<file path="src/rtl/clint_rd_arbiter_if.sv">
// AXI4-Lite read-channel bundle (AR + R) shared by the IFU, LSU and CLINT ports.
// Latency: none, wires only.
// Backpressure: carried by arready/rready in the usual valid/ready manner.
interface clint_rd_arbiter_if #(
    parameter int ADDR_W = 32,
    parameter int DATA_W = 32
);
    logic              arvalid;
    logic              arready;
    logic [ADDR_W-1:0] araddr;
    logic              rvalid;
    logic              rready;
    logic [DATA_W-1:0] rdata;
    logic [1:0]        rresp;

    // Seen from the side that issues reads.
    modport master (
        output arvalid, araddr, rready,
        input  arready, rvalid, rdata, rresp
    );

    // Seen from the side that answers reads.
    modport slave (
        input  arvalid, araddr, rready,
        output arready, rvalid, rdata, rresp
    );
endinterface

</file>
<file path="src/rtl/clint_rd_arbiter.sv">
// Two-master AXI4-Lite read arbiter (IFU=m0, LSU=m1) in front of the CLINT, round-robin grant.
// Latency: request seen in IDLE -> s_arvalid next cycle; R handshake -> IDLE next cycle.
// Backpressure: one read outstanding; losing master sees arready=0 until the current read completes.
module clint_rd_arbiter #(
    parameter int ADDR_W = 32,
    parameter int DATA_W = 32
) (
    input  logic                 clk,
    input  logic                 rst,
    clint_rd_arbiter_if.slave    m0,
    clint_rd_arbiter_if.slave    m1,
    clint_rd_arbiter_if.master   s,
    output logic                 busy,
    output logic                 grant
);

    typedef enum logic [1:0] {
        IDLE = 2'b00,
        AR   = 2'b01,
        R    = 2'b10
    } state_t;

    state_t state_q, state_d;
    logic   gnt_q, gnt_d;
    logic   last_q, last_d;

    // Request-side signals of whichever master currently holds the grant.
    logic              sel_arvalid;
    logic              sel_rready;
    logic [ADDR_W-1:0] sel_araddr;
    logic [DATA_W-1:0] rd_dat;
    logic [1:0]        rd_resp;

    assign sel_arvalid = gnt_q ? m1.arvalid : m0.arvalid;
    assign sel_rready  = gnt_q ? m1.rready  : m0.rready;
    assign sel_araddr  = gnt_q ? m1.araddr  : m0.araddr;

    // Returned data is only forwarded while the slave marks it valid, so idle buses read as zero.
    assign rd_dat  = s.rvalid ? s.rdata : '0;
    assign rd_resp = s.rvalid ? s.rresp : 2'b00;

    // State, grant and round-robin pointer; last starts at 1 so the first tie goes to m0.
    always_ff @(posedge clk) begin
        if (rst) begin
            state_q <= IDLE;
            gnt_q   <= 1'b0;
            last_q  <= 1'b1;
        end else begin
            state_q <= state_d;
            gnt_q   <= gnt_d;
            last_q  <= last_d;
        end
    end

    // Next-state: arbitrate in IDLE, wait for AR handshake, then wait for R handshake.
    always_comb begin
        state_d = state_q;
        gnt_d   = gnt_q;
        last_d  = last_q;
        case (state_q)
            IDLE: begin
                if (m0.arvalid || m1.arvalid) begin
                    // On a tie the master not served last wins; otherwise the sole requester.
                    gnt_d   = (m0.arvalid && m1.arvalid) ? ~last_q : m1.arvalid;
                    state_d = AR;
                end
            end
            AR: begin
                // A granted master dropping arvalid just parks us here; no re-arbitration.
                if (sel_arvalid && s.arready) begin
                    state_d = R;
                end
            end
            R: begin
                if (s.rvalid && sel_rready) begin
                    last_d  = gnt_q;
                    state_d = IDLE;
                end
            end
            default: begin
                state_d = IDLE;
            end
        endcase
    end

    // Output steering: connect only the granted master to the slave, everything else held at zero.
    always_comb begin
        s.arvalid  = 1'b0;
        s.araddr   = '0;
        s.rready   = 1'b0;
        m0.arready = 1'b0;
        m0.rvalid  = 1'b0;
        m0.rdata   = '0;
        m0.rresp   = 2'b00;
        m1.arready = 1'b0;
        m1.rvalid  = 1'b0;
        m1.rdata   = '0;
        m1.rresp   = 2'b00;
        case (state_q)
            AR: begin
                s.arvalid = sel_arvalid;
                s.araddr  = sel_araddr;
                if (gnt_q) begin
                    m1.arready = s.arready;
                end else begin
                    m0.arready = s.arready;
                end
            end
            R: begin
                s.rready = sel_rready;
                if (gnt_q) begin
                    m1.rvalid = s.rvalid;
                    m1.rdata  = rd_dat;
                    m1.rresp  = rd_resp;
                end else begin
                    m0.rvalid = s.rvalid;
                    m0.rdata  = rd_dat;
                    m0.rresp  = rd_resp;
                end
            end
            default: begin
            end
        endcase
    end

    assign busy  = (state_q != IDLE);
    assign grant = gnt_q;

endmodule

</file>
<file path="src/flat_wrapper.sv">
// flat-port wrapper written by rule: the top's interface ports become plain ports
module clint_rd_arbiter_flat 
#(
    parameter int ADDR_W = 32,
    parameter int DATA_W = 32
)
  (clk, rst, busy, grant, m0_arvalid, m0_araddr, m0_rready, m0_arready, m0_rvalid, m0_rdata, m0_rresp, m1_arvalid, m1_araddr, m1_rready, m1_arready, m1_rvalid, m1_rdata, m1_rresp, s_arvalid, s_araddr, s_rready, s_arready, s_rvalid, s_rdata, s_rresp);
  clint_rd_arbiter_if #(.ADDR_W(ADDR_W), .DATA_W(DATA_W)) m0_i ();
  clint_rd_arbiter_if #(.ADDR_W(ADDR_W), .DATA_W(DATA_W)) m1_i ();
  clint_rd_arbiter_if #(.ADDR_W(ADDR_W), .DATA_W(DATA_W)) s_i ();
  input  logic clk;
  input  logic rst;
  output logic busy;
  output logic grant;
  input wire logic [$bits(m0_i.arvalid)-1:0] m0_arvalid;
  input wire logic [$bits(m0_i.araddr)-1:0] m0_araddr;
  input wire logic [$bits(m0_i.rready)-1:0] m0_rready;
  output wire logic [$bits(m0_i.arready)-1:0] m0_arready;
  output wire logic [$bits(m0_i.rvalid)-1:0] m0_rvalid;
  output wire logic [$bits(m0_i.rdata)-1:0] m0_rdata;
  output wire logic [$bits(m0_i.rresp)-1:0] m0_rresp;
  input wire logic [$bits(m1_i.arvalid)-1:0] m1_arvalid;
  input wire logic [$bits(m1_i.araddr)-1:0] m1_araddr;
  input wire logic [$bits(m1_i.rready)-1:0] m1_rready;
  output wire logic [$bits(m1_i.arready)-1:0] m1_arready;
  output wire logic [$bits(m1_i.rvalid)-1:0] m1_rvalid;
  output wire logic [$bits(m1_i.rdata)-1:0] m1_rdata;
  output wire logic [$bits(m1_i.rresp)-1:0] m1_rresp;
  output wire logic [$bits(s_i.arvalid)-1:0] s_arvalid;
  output wire logic [$bits(s_i.araddr)-1:0] s_araddr;
  output wire logic [$bits(s_i.rready)-1:0] s_rready;
  input wire logic [$bits(s_i.arready)-1:0] s_arready;
  input wire logic [$bits(s_i.rvalid)-1:0] s_rvalid;
  input wire logic [$bits(s_i.rdata)-1:0] s_rdata;
  input wire logic [$bits(s_i.rresp)-1:0] s_rresp;
  assign m0_i.arvalid = m0_arvalid;
  assign m0_i.araddr = m0_araddr;
  assign m0_i.rready = m0_rready;
  assign m0_arready = m0_i.arready;
  assign m0_rvalid = m0_i.rvalid;
  assign m0_rdata = m0_i.rdata;
  assign m0_rresp = m0_i.rresp;
  assign m1_i.arvalid = m1_arvalid;
  assign m1_i.araddr = m1_araddr;
  assign m1_i.rready = m1_rready;
  assign m1_arready = m1_i.arready;
  assign m1_rvalid = m1_i.rvalid;
  assign m1_rdata = m1_i.rdata;
  assign m1_rresp = m1_i.rresp;
  assign s_arvalid = s_i.arvalid;
  assign s_araddr = s_i.araddr;
  assign s_rready = s_i.rready;
  assign s_i.arready = s_arready;
  assign s_i.rvalid = s_rvalid;
  assign s_i.rdata = s_rdata;
  assign s_i.rresp = s_rresp;
  clint_rd_arbiter #(.ADDR_W(ADDR_W), .DATA_W(DATA_W)) u_core (.clk(clk), .rst(rst), .m0(m0_i), .m1(m1_i), .s(s_i), .busy(busy), .grant(grant));
endmodule
</file>
<file path="config.mk">
export PLATFORM = asap7
export DESIGN_NAME = clint_rd_arbiter_flat
export DESIGN_NICKNAME = d
export VERILOG_FILES = /design/src/rtl/clint_rd_arbiter_if.sv /design/src/rtl/clint_rd_arbiter.sv /design/src/flat_wrapper.sv
export SDC_FILE = /design/constraint.sdc
export NUM_CORES = 1
export LEC_CHECK = 0
export BUFFER_PORTS_ARGS = -buffer_cell BUFx2_ASAP7_75t_R
export CORE_UTILIZATION = 35
export CORNER = BC
export DETAILED_ROUTE_END_ITERATION = 8
export PLACE_DENSITY = 0.89
export SYNTH_ARGS = -nofsm -noshare
export SYNTH_HDL_FRONTEND = slang
export SYNTH_SLANG_ARGS = --single-unit
</file>
<file path="constraint.sdc">
# times in ps, capacitances in fF
create_clock -name clk -period 150 [get_ports clk]
set_input_delay 7.5 -clock clk [delete_from_list [all_inputs] [get_ports clk]]
set_output_delay 7.5 -clock clk [all_outputs]
set_load 1 [all_outputs]
</file>
Yosys cells after proc, flatten, opt, wreduce, memory -nomap -nowiden
Cells that the tools add are included.
{ "totals": {"register_bits": 4, "wordCells": 47, "output_inout_bits": 108, "in_bits": 106} }
{ "classes": {"eq_ne": 5, "muxes": 29, "reduce_logical": 9, "bitwise": 1} }
{ "op_table": {"columns": ["cell", "n"], "rows": [
  ["$mux 32", 7],
  ["$mux 2", 8],
  ["$mux 1", 13],
  ["$ne 2x1->1 const B", 3],
  ["$pmux 2 s3", 1],
  ["$reduce_and 2->1", 2],
  ["$logic_and 1x1->1", 3],
  ["$reduce_and 3->1", 1],
  ["$eq 2x1->1 const B", 1],
  ["$eq 2x2->1 const B", 1],
  ["$logic_not 2->1", 1],
  ["$reduce_bool 2->1", 1],
  ["$logic_or 1x1->1", 1],
  ["$not 1->1", 1]
]} }

Depth between registers and ports, before layout
Gate-level depths: netlist (run 1).
{ "logic_depth": {"depth_word": 4, "ltp_mapped": 5, "depth_no_buf": 4} }

Worst setup path before layout (run 1)
Ideal clock, no wire load.
{ "synth_path": {"kind": "register to register", "from": "reg u_core.state_q[1]", "to": "reg u_core.last_q", "path_buffers": 1, "arrival_time_ps": 123.7, "setup_slack_ps": 11.3, "stages_incl_launch_ff": 6, "t_required_ps": 135.0, "synth_period_minus_slack_ps": 138.7, "setup_time_ps": 15.0, "path_cell_list": "DFFHQNx1 > INVx2 > AND3x1 > BUFx6f > AND3x1 > OR3x1"} }
{ "synth_via": {"elab_chain_cells": 2} }
{ "synth_lines": {"columns": ["item", "line", "rtl"], "rows": [
  ["start, declared", "clint_rd_arbiter.sv:23", "state_t state_q, state_d;"],
  ["start signal, assigned", "clint_rd_arbiter.sv:49", "state_q <= state_d;"],
  ["$eq 2x2->1", "clint_rd_arbiter.sv:60", "case (state_q)"],
  ["$reduce_and 2->1 (no line)", null, null],
  ["end signal, assigned", "clint_rd_arbiter.sv:51", "last_q <= last_d;"],
  ["end, declared", "clint_rd_arbiter.sv:25", "logic last_q, last_d;"]
]} }
No other way between the ends.
A chain may end at the register's enable or synchronous reset.

Worst setup path in the final report (run 1)
{ "layout_path": {"from": "reg u_core.gnt_q (netlist: u_core.grant)", "to": "out s_araddr[11]"} }
{ "layout_via": {"elab_chain_cells": 2} }
{ "layout_lines": {"columns": ["item", "line", "rtl"], "rows": [
  ["start, declared", "clint_rd_arbiter.sv:24", "logic gnt_q, gnt_d;"],
  ["start signal, assigned", "clint_rd_arbiter.sv:50", "gnt_q <= gnt_d;"],
  ["$mux 32", "clint_rd_arbiter.sv:36", "assign sel_araddr = gnt_q ? m1.araddr : m0.araddr;"],
  ["$mux 32", "clint_rd_arbiter.sv:99", "case (state_q)"],
  ["end, declared", "flat_wrapper.sv:30", "output wire logic [$bits(s_i.araddr)-1:0] s_araddr;"]
]} }
No other way between the ends.

==> results.txt, run 1 <==
# fillers -> 328
WL/cell -> 1.93 µm
Largest net degree at the start of global routing -> 26
HP Class -> in -> reg
DRC -> 0
Detailed Place HPWL -> 746 µm
Synth top area share -> 29.3%
Post-DP Area -> 37.3 µm²
Fmax -> 5800 MHz
Outcome -> finished, violations left
WHS -> 3.33 ps
Layout Utilization -> 74.7%
CP Max Fanout -> 7
DRT Wirelength -> 991 µm
Final nets -> 566
Setup ws final -> -22.5 ps
Worst Tran Pin Value -> 33.1 ps
Slew Limit Fails -> 0
Die ar. -> 95.8 µm²
Dominant cell type by area after synthesis -> AND2x2
FFs w/ async S/R, synth -> 0%
Vias per cell -> 6.14
DIE WIDTH -> 9.79 µm
Leak pwr -> 0.0369 µW
Register Area -> 1.18 µm²
Vias in the first global route -> 2,884
Layout cell share with drive strength beyond 1 -> 75.1%
Most frequent cell after synthesis -> AND2x2
Slowest-stage cell, CP -> DFFHQNx2
Clock sink total -> 4
DR iter-0 viols -> 55
Cell area after layout -> 43.6 µm²
Detail Route Antenna Nets -> 0
Tot GR Track Use -> 11.3%
Flops & latches, synth -> 4
YS warnings -> 1
Setup_tns -> -1866 ps
Worst R2R Setup Slack -> -13 ps
Period utilization -> 115%
Largest cells by area after synthesis -> AND2x2, AND3x1, AO21x1
Area Growth Syn to Fin -> 105%
Mapped cell area -> 21.2 µm²
Initial Utilization -> 36.4%
First-pass GRT wire length -> 1420 µm
CTS root buf -> BUFx2
PD cells -> 10,100 nW/µm²
Max clock buf depth -> 2
Worst path required time -> 143 ps
Total CTS buffers -> 3
CP Capture Type -> output port
Grt ovf -> 0
CTS tree -> done
Time the worst path needs with I/O delays and setup -> 173 ps
Commonest register cell after synthesis -> DFFHQNx1
Die Ht -> 9.79 µm
Max-capacitance violation count -> 0
Type of the worst setup path -> reg -> out
Maximum VDD drop -> 0.00292 V
Slew headroom -> 89.7%
RSZ-0062 raised after global routing -> yes
Failing checks -> setup timing
Largest stage delay, worst path -> 44 ps
Setup violators final -> 108
Worst Path Arrival -> 165 ps
Worst hold start -> rst
R2R Path Start -> u_core.grant$_SDFFE_PP0P_
WHS Path Cells -> 3
Synth Instances -> 228
Worst-path clk slew -> 7 ps
Post-synth top cells -> AND2x2, AND3x1, AO21x1
Via count -> 3,157
I/O Pins -> 214
Reg2reg end -> u_core.state_q[1]$_SDFFE_PP0P_
RD Place Congestion -> 0.579
H-tree depth -> 1
PortBufs -> 213
CP cell instances -> BUFx6f > BUFx6f > AND2x2 > AO21x1 > AND2x2 > BUFx2
First drt pass iteration count -> 4
Mapped Nets -> 334
Multi-input logic area -> 17.8 µm²
Post-synth cell types -> 18
Fin Clk Skew -> 0.881 ps
Hold EP -> u_core.state_q[1]$_SDFFE_PP0P_
Synthesized area per cell -> 0.0931 µm²
Worst Setup Start Kind -> register
Core footprint -> 58.4 µm²
Clock Latency Late Sink -> 25 ps
Row Count -> 28
Hold Fails Final Rpt -> 0
R2R cell count -> 7
Seq/Total Area, Yosys -> 5.49%
Ant diodes -> 0
## placed cells by master, fill, tap and decap left out
cell and n:
BUFx2 148, BUFx3 79, AND3x1 66, AND2x2 64, AO21x1 35, BUFx6f 19, AND3x2 8, AND2x4 7
BUFx12f 7, INVx1 4, BUFx4f 3, DFFHQNx1 3, AND3x4 2, AOI21x1 2, OA21x2 2, INVx4 1
INVx2 1, NAND2x1 1, AO21x2 1, OA211x2 1, OR3x1 1, AOI211x1 1, OAI22x1 1, DFFHQNx2 1
## final cells by class
| cell class | instances | area share (%) |
|---|---|---|
| multi-input cells | 192 | 40.9 |
| flip-flops and latches | 4 | 2.71 |
| well taps | 56 | 3.74 |
| repair buffers | 253 | 51.4 |
| inverters | 6 | 0.735 |
| clock buffers | 3 | 0.501 |
## critical path: cells and delay by family (launching register included)
family	cells	cell delay, ps
AO/OA/AOI/OAI	1	17
flip-flops	1	44
buffers and inverters	3	47
AND/OR/NAND/NOR	2	30
## where the power goes
part / switching, µW / internal, µW / total [µW]
clock: 16.6 / 26.3 / 43.0
combinational: 133 / 215 / 348
sequential: 2.88 / 44.3 / 47.2
total: 152 / 286 / 439
## stage by stage
| stage | total power [µW] | std cells | setup WS [ps] |
|---|---|---|---|
| final | 439 | 514 | -22.5 |
| after global routing | 454 | 514 | -25.8 |
| after CTS | 417 | 505 | -20.2 |
| after detailed placement | 341 | 485 | -3.47 |
| after global placement | 338 | 485 | -2.81 |
| after floorplan | 224 | 228 | 11.3 |
## cells by family after synthesis
family          synth area share (%)
buf+inv                         14.0
compound gates                  19.0
simple gates                    61.5
flops                           5.49
## how the worst max path moves through the flow
stage	from	end	slack, ps	cells after the start
finish	u_core.grant$_SDFFE_PP0P_	s_araddr[11]	-23	6
global route	u_core.grant$_SDFFE_PP0P_	s_araddr[11]	-26	6
CTS	u_core.grant$_SDFFE_PP0P_	s_araddr[17]	-20	5
detailed placement	u_core.grant$_SDFFE_PP0P_	m0_rdata[25]	-3	4
global placement	u_core.grant$_SDFFE_PP0P_	m0_rdata[25]	-3	4
floorplan	u_core.state_q[1]$_SDFFE_PP0P_	u_core.last_q$_SDFFE_PP1P_	11	5
## metal layers
| metal | track usage, % | wire [µm] | up-vias | part of all wire, % |
|---|---|---|---|---|
| M7 | 0 | 0 | - | 0 |
| M6 | 0 | 0 | 0 | 0 |
| M5 | 7.21 | 104 | 0 | 10 |
| M4 | 5.15 | 140 | 133 | 14 |
| M3 | 21.1 | 439 | 337 | 44 |
| M2 | 22.3 | 306 | 1452 | 31 |
| M1 | - | - | 1235 | - |
## sequential cells by signal, summed over array words and instances (netlist names)
signal and cells:
u_core.state_q 2, u_core.last_q 1, u_core.grant 1
## what timing repair did
| item | CTS | global route |
|---|---|---|
| endpoints found under the hold margin | 0 | 0 |
| endpoints found under the setup margin | 107 | 109 |
| pin swaps | 5 | 41 |
| gates cloned | 10 | 5 |
| setup buffers | 7 | 4 |
| hold buffers | 0 | 0 |
| resized for setup | 63 | 74 |
Note: power is estimated with default switching activity, not from simulation.
==> inputs of run 2 (changes only) <==
--- a/config.mk
+++ b/config.mk
@@ -5,8 +5,9 @@
 export SDC_FILE = /design/constraint.sdc
 export NUM_CORES = 1
 export LEC_CHECK = 0
+export ABC_AREA = 1
 export BUFFER_PORTS_ARGS = -buffer_cell BUFx2_ASAP7_75t_R
-export CORE_UTILIZATION = 35
+export CORE_UTILIZATION = 37
 export CORNER = BC
 export DETAILED_ROUTE_END_ITERATION = 8
 export PLACE_DENSITY = 0.89
==> results.txt, run 2 <==
Outcome -> finished, violations left
Failing checks -> setup timing
WHS Path Cells -> 3
Max reg flops -> 2
Fin Clk Skew -> 1.22 ps
Total CTS buffers -> 3
Area Growth Syn to Fin -> 87.1%
PD cells -> 12,600 nW/µm²
Leak pwr -> 0.0324 µW
Detail Route Antenna Nets -> 0
Commonest register cell after synthesis -> DFFHQNx1
R2R cell count -> 8
HP Class -> in -> reg
Final nets -> 574
Worst-path clk slew -> 8 ps
RD Place Congestion -> 0.567
Largest register by flop count -> u_core.state_q
Most frequent cells in the layout -> BUFx2, BUFx3, OA21x2
Detailed Place HPWL -> 756 µm
CTS root buf -> BUFx2
Worst Setup Start Kind -> register
RSZ-0062 raised after global routing -> yes
Vias per cell -> 5.65
H-tree depth -> 1
WHS -> 4.42 ps
Layout cell share with drive strength beyond 1 -> 79.4%
DRT Wirelength -> 918 µm
Slowest-stage cell, CP -> DFFHQNx1
CP cell instances -> INVx4 > AND3x4 > NAND2x2 > BUFx6f > NOR2x1 > BUFx2
FFs w/ async S/R, synth -> 0%
Synth top area share -> 27.7%
Largest net degree at the start of global routing -> 20
Clock Latency Late Sink -> 26 ps
Most common cell after layout, fill and taps aside -> BUFx2
I/O Pins -> 214
PortBufs -> 213
DR iter-0 viols -> 36
Dominant cell type by area after synthesis -> OA21x2
Ant diodes -> 0
WL/cell -> 1.75 µm
Slew Limit Fails -> 0
Core footprint -> 62.6 µm²
CTS tree -> done
Worst path required time -> 143 ps
Synth Instances -> 232
Setup violators final -> 108
Max clock buf depth -> 2
Most frequent cell after synthesis -> OA21x2
Period utilization -> 118%
Via count -> 2,963
Post-synth top cells -> OA21x2, INVx1, NOR2x2
Post-synth cell types -> 18
Synthesized area per cell -> 0.103 µm²
Vias in the first global route -> 3,069
Fmax -> 5670 MHz
DIE WIDTH -> 10.0 µm
Initial Utilization -> 38.3%
Clock sink total -> 4
Grt ovf -> 0
Slew headroom -> 89.5%
First-pass GRT wire length -> 1410 µm
Die Ht -> 10.0 µm
Largest cells by area after synthesis -> OA21x2, NOR2x2, NOR2x1
Worst Path Arrival -> 169 ps
Maximum VDD drop -> 0.00316 V
Die ar. -> 101 µm²
CP Capture Type -> output port
Mapped cell area -> 24.0 µm²
Largest stage delay, worst path -> 46 ps
Time the worst path needs with I/O delays and setup -> 177 ps
Row Count -> 29
Hold Fails Final Rpt -> 0
Dpl ws -> 1.92 ps
Mapped Nets -> 338
Setup ws final -> -26.5 ps
Tot GR Track Use -> 10.8%
YS warnings -> 1
Worst Tran Pin Value -> 33.6 ps
CP Max Fanout -> 15
Worst R2R Setup Slack -> -7 ps
Max-capacitance violation count -> 0
Seq/Total Area, Yosys -> 4.87%
DRC -> 0
First drt pass iteration count -> 3
Type of the worst setup path -> reg -> out
Flops & latches, synth -> 4
-- run 2: cell count changes after synthesis, moves of 9 or more --
cell	before	now
AND2x2	71	2
AND3x1	67	2
OA21x2	2	65
NOR2x2	0	39
INVx1	4	41
NOR2x1	0	37
AO21x1	36	0
BUFx6f	9	0
-- run 2: worst paths after layout --
path,startpoint,endpoint
setup / recovery,u_core.state_q[1]$_SDFFE_PP0P_,m0_rdata[7]
hold / removal,rst,u_core.state_q[0]$_SDFFE_PP0P_
setup reg to reg,u_core.grant$_SDFFE_PP0P_,u_core.last_q$_SDFFE_PP1P_
hold reg to reg,u_core.last_q$_SDFFE_PP1P_,u_core.last_q$_SDFFE_PP1P_
-- run 2: final cells by class --
cell class                 count  area (µm²)
sequential                     4        1.17
timing repair buffer         248        21.0
clock buffer                   3       0.219
fill                         339        17.8
tap                           58        1.69
multi-input combinational    167        18.6
inverter                      44        2.06
-- run 2: per-layer routing --
metal / GRT usage [%] / vias up / wire (µm)
M1: - / 1181 / -
M2: 18.7 / 1401 / 265
M3: 22.1 / 257 / 418
M4: 5.47 / 124 / 126
M5: 6.72 / 0 / 107
M6: 0 / 0 / 0
M7: 0 / - / 0
-- run 2: logic make-up after synthesis --
group,count (synthesis),synth area share (%)
buffers and inverters,61,18.5
AOI/OAI and AO/OA,75,32.6
and+or+nand+nor,92,44.1
DFF,4,4.87
-- run 2: metrics by stage --
stage	cell area [µm²]	std cells	power, µW	utilization (%)	setup TNS [ps]
final	44.8	524	566	71.6	-2427
after global routing	44.8	524	585	71.6	-2971
after CTS	44.4	521	555	70.9	-2103
after detailed placement	41.0	506	456	65.5	0
after global placement	41.0	506	451	65.5	0
after floorplan	24.0	232	306	-	0
-- run 2: where the power goes --
group / internal, µW / switching, µW
clock: 26.4 / 17.4
sequential: 46.7 / 3.83
combinational: 278 / 193
total: 351 / 215
-- run 2: worst max-delay path: cells and delay by family, from the launching register on --
kind          cells  cell delay, ps
simple gates      3              45
flops             1              46
buf+inv           3              47
-- run 2: timing repair --
action                                 in CTS  in global routing
setup endpoints to repair                 106                107
setup buffers                               7                  2
endpoints found under the hold margin       3                  0
gates cloned                                4                  1
hold buffers                                1                  0
gates resized for setup                   110                  5
pin swaps                                   2                  2
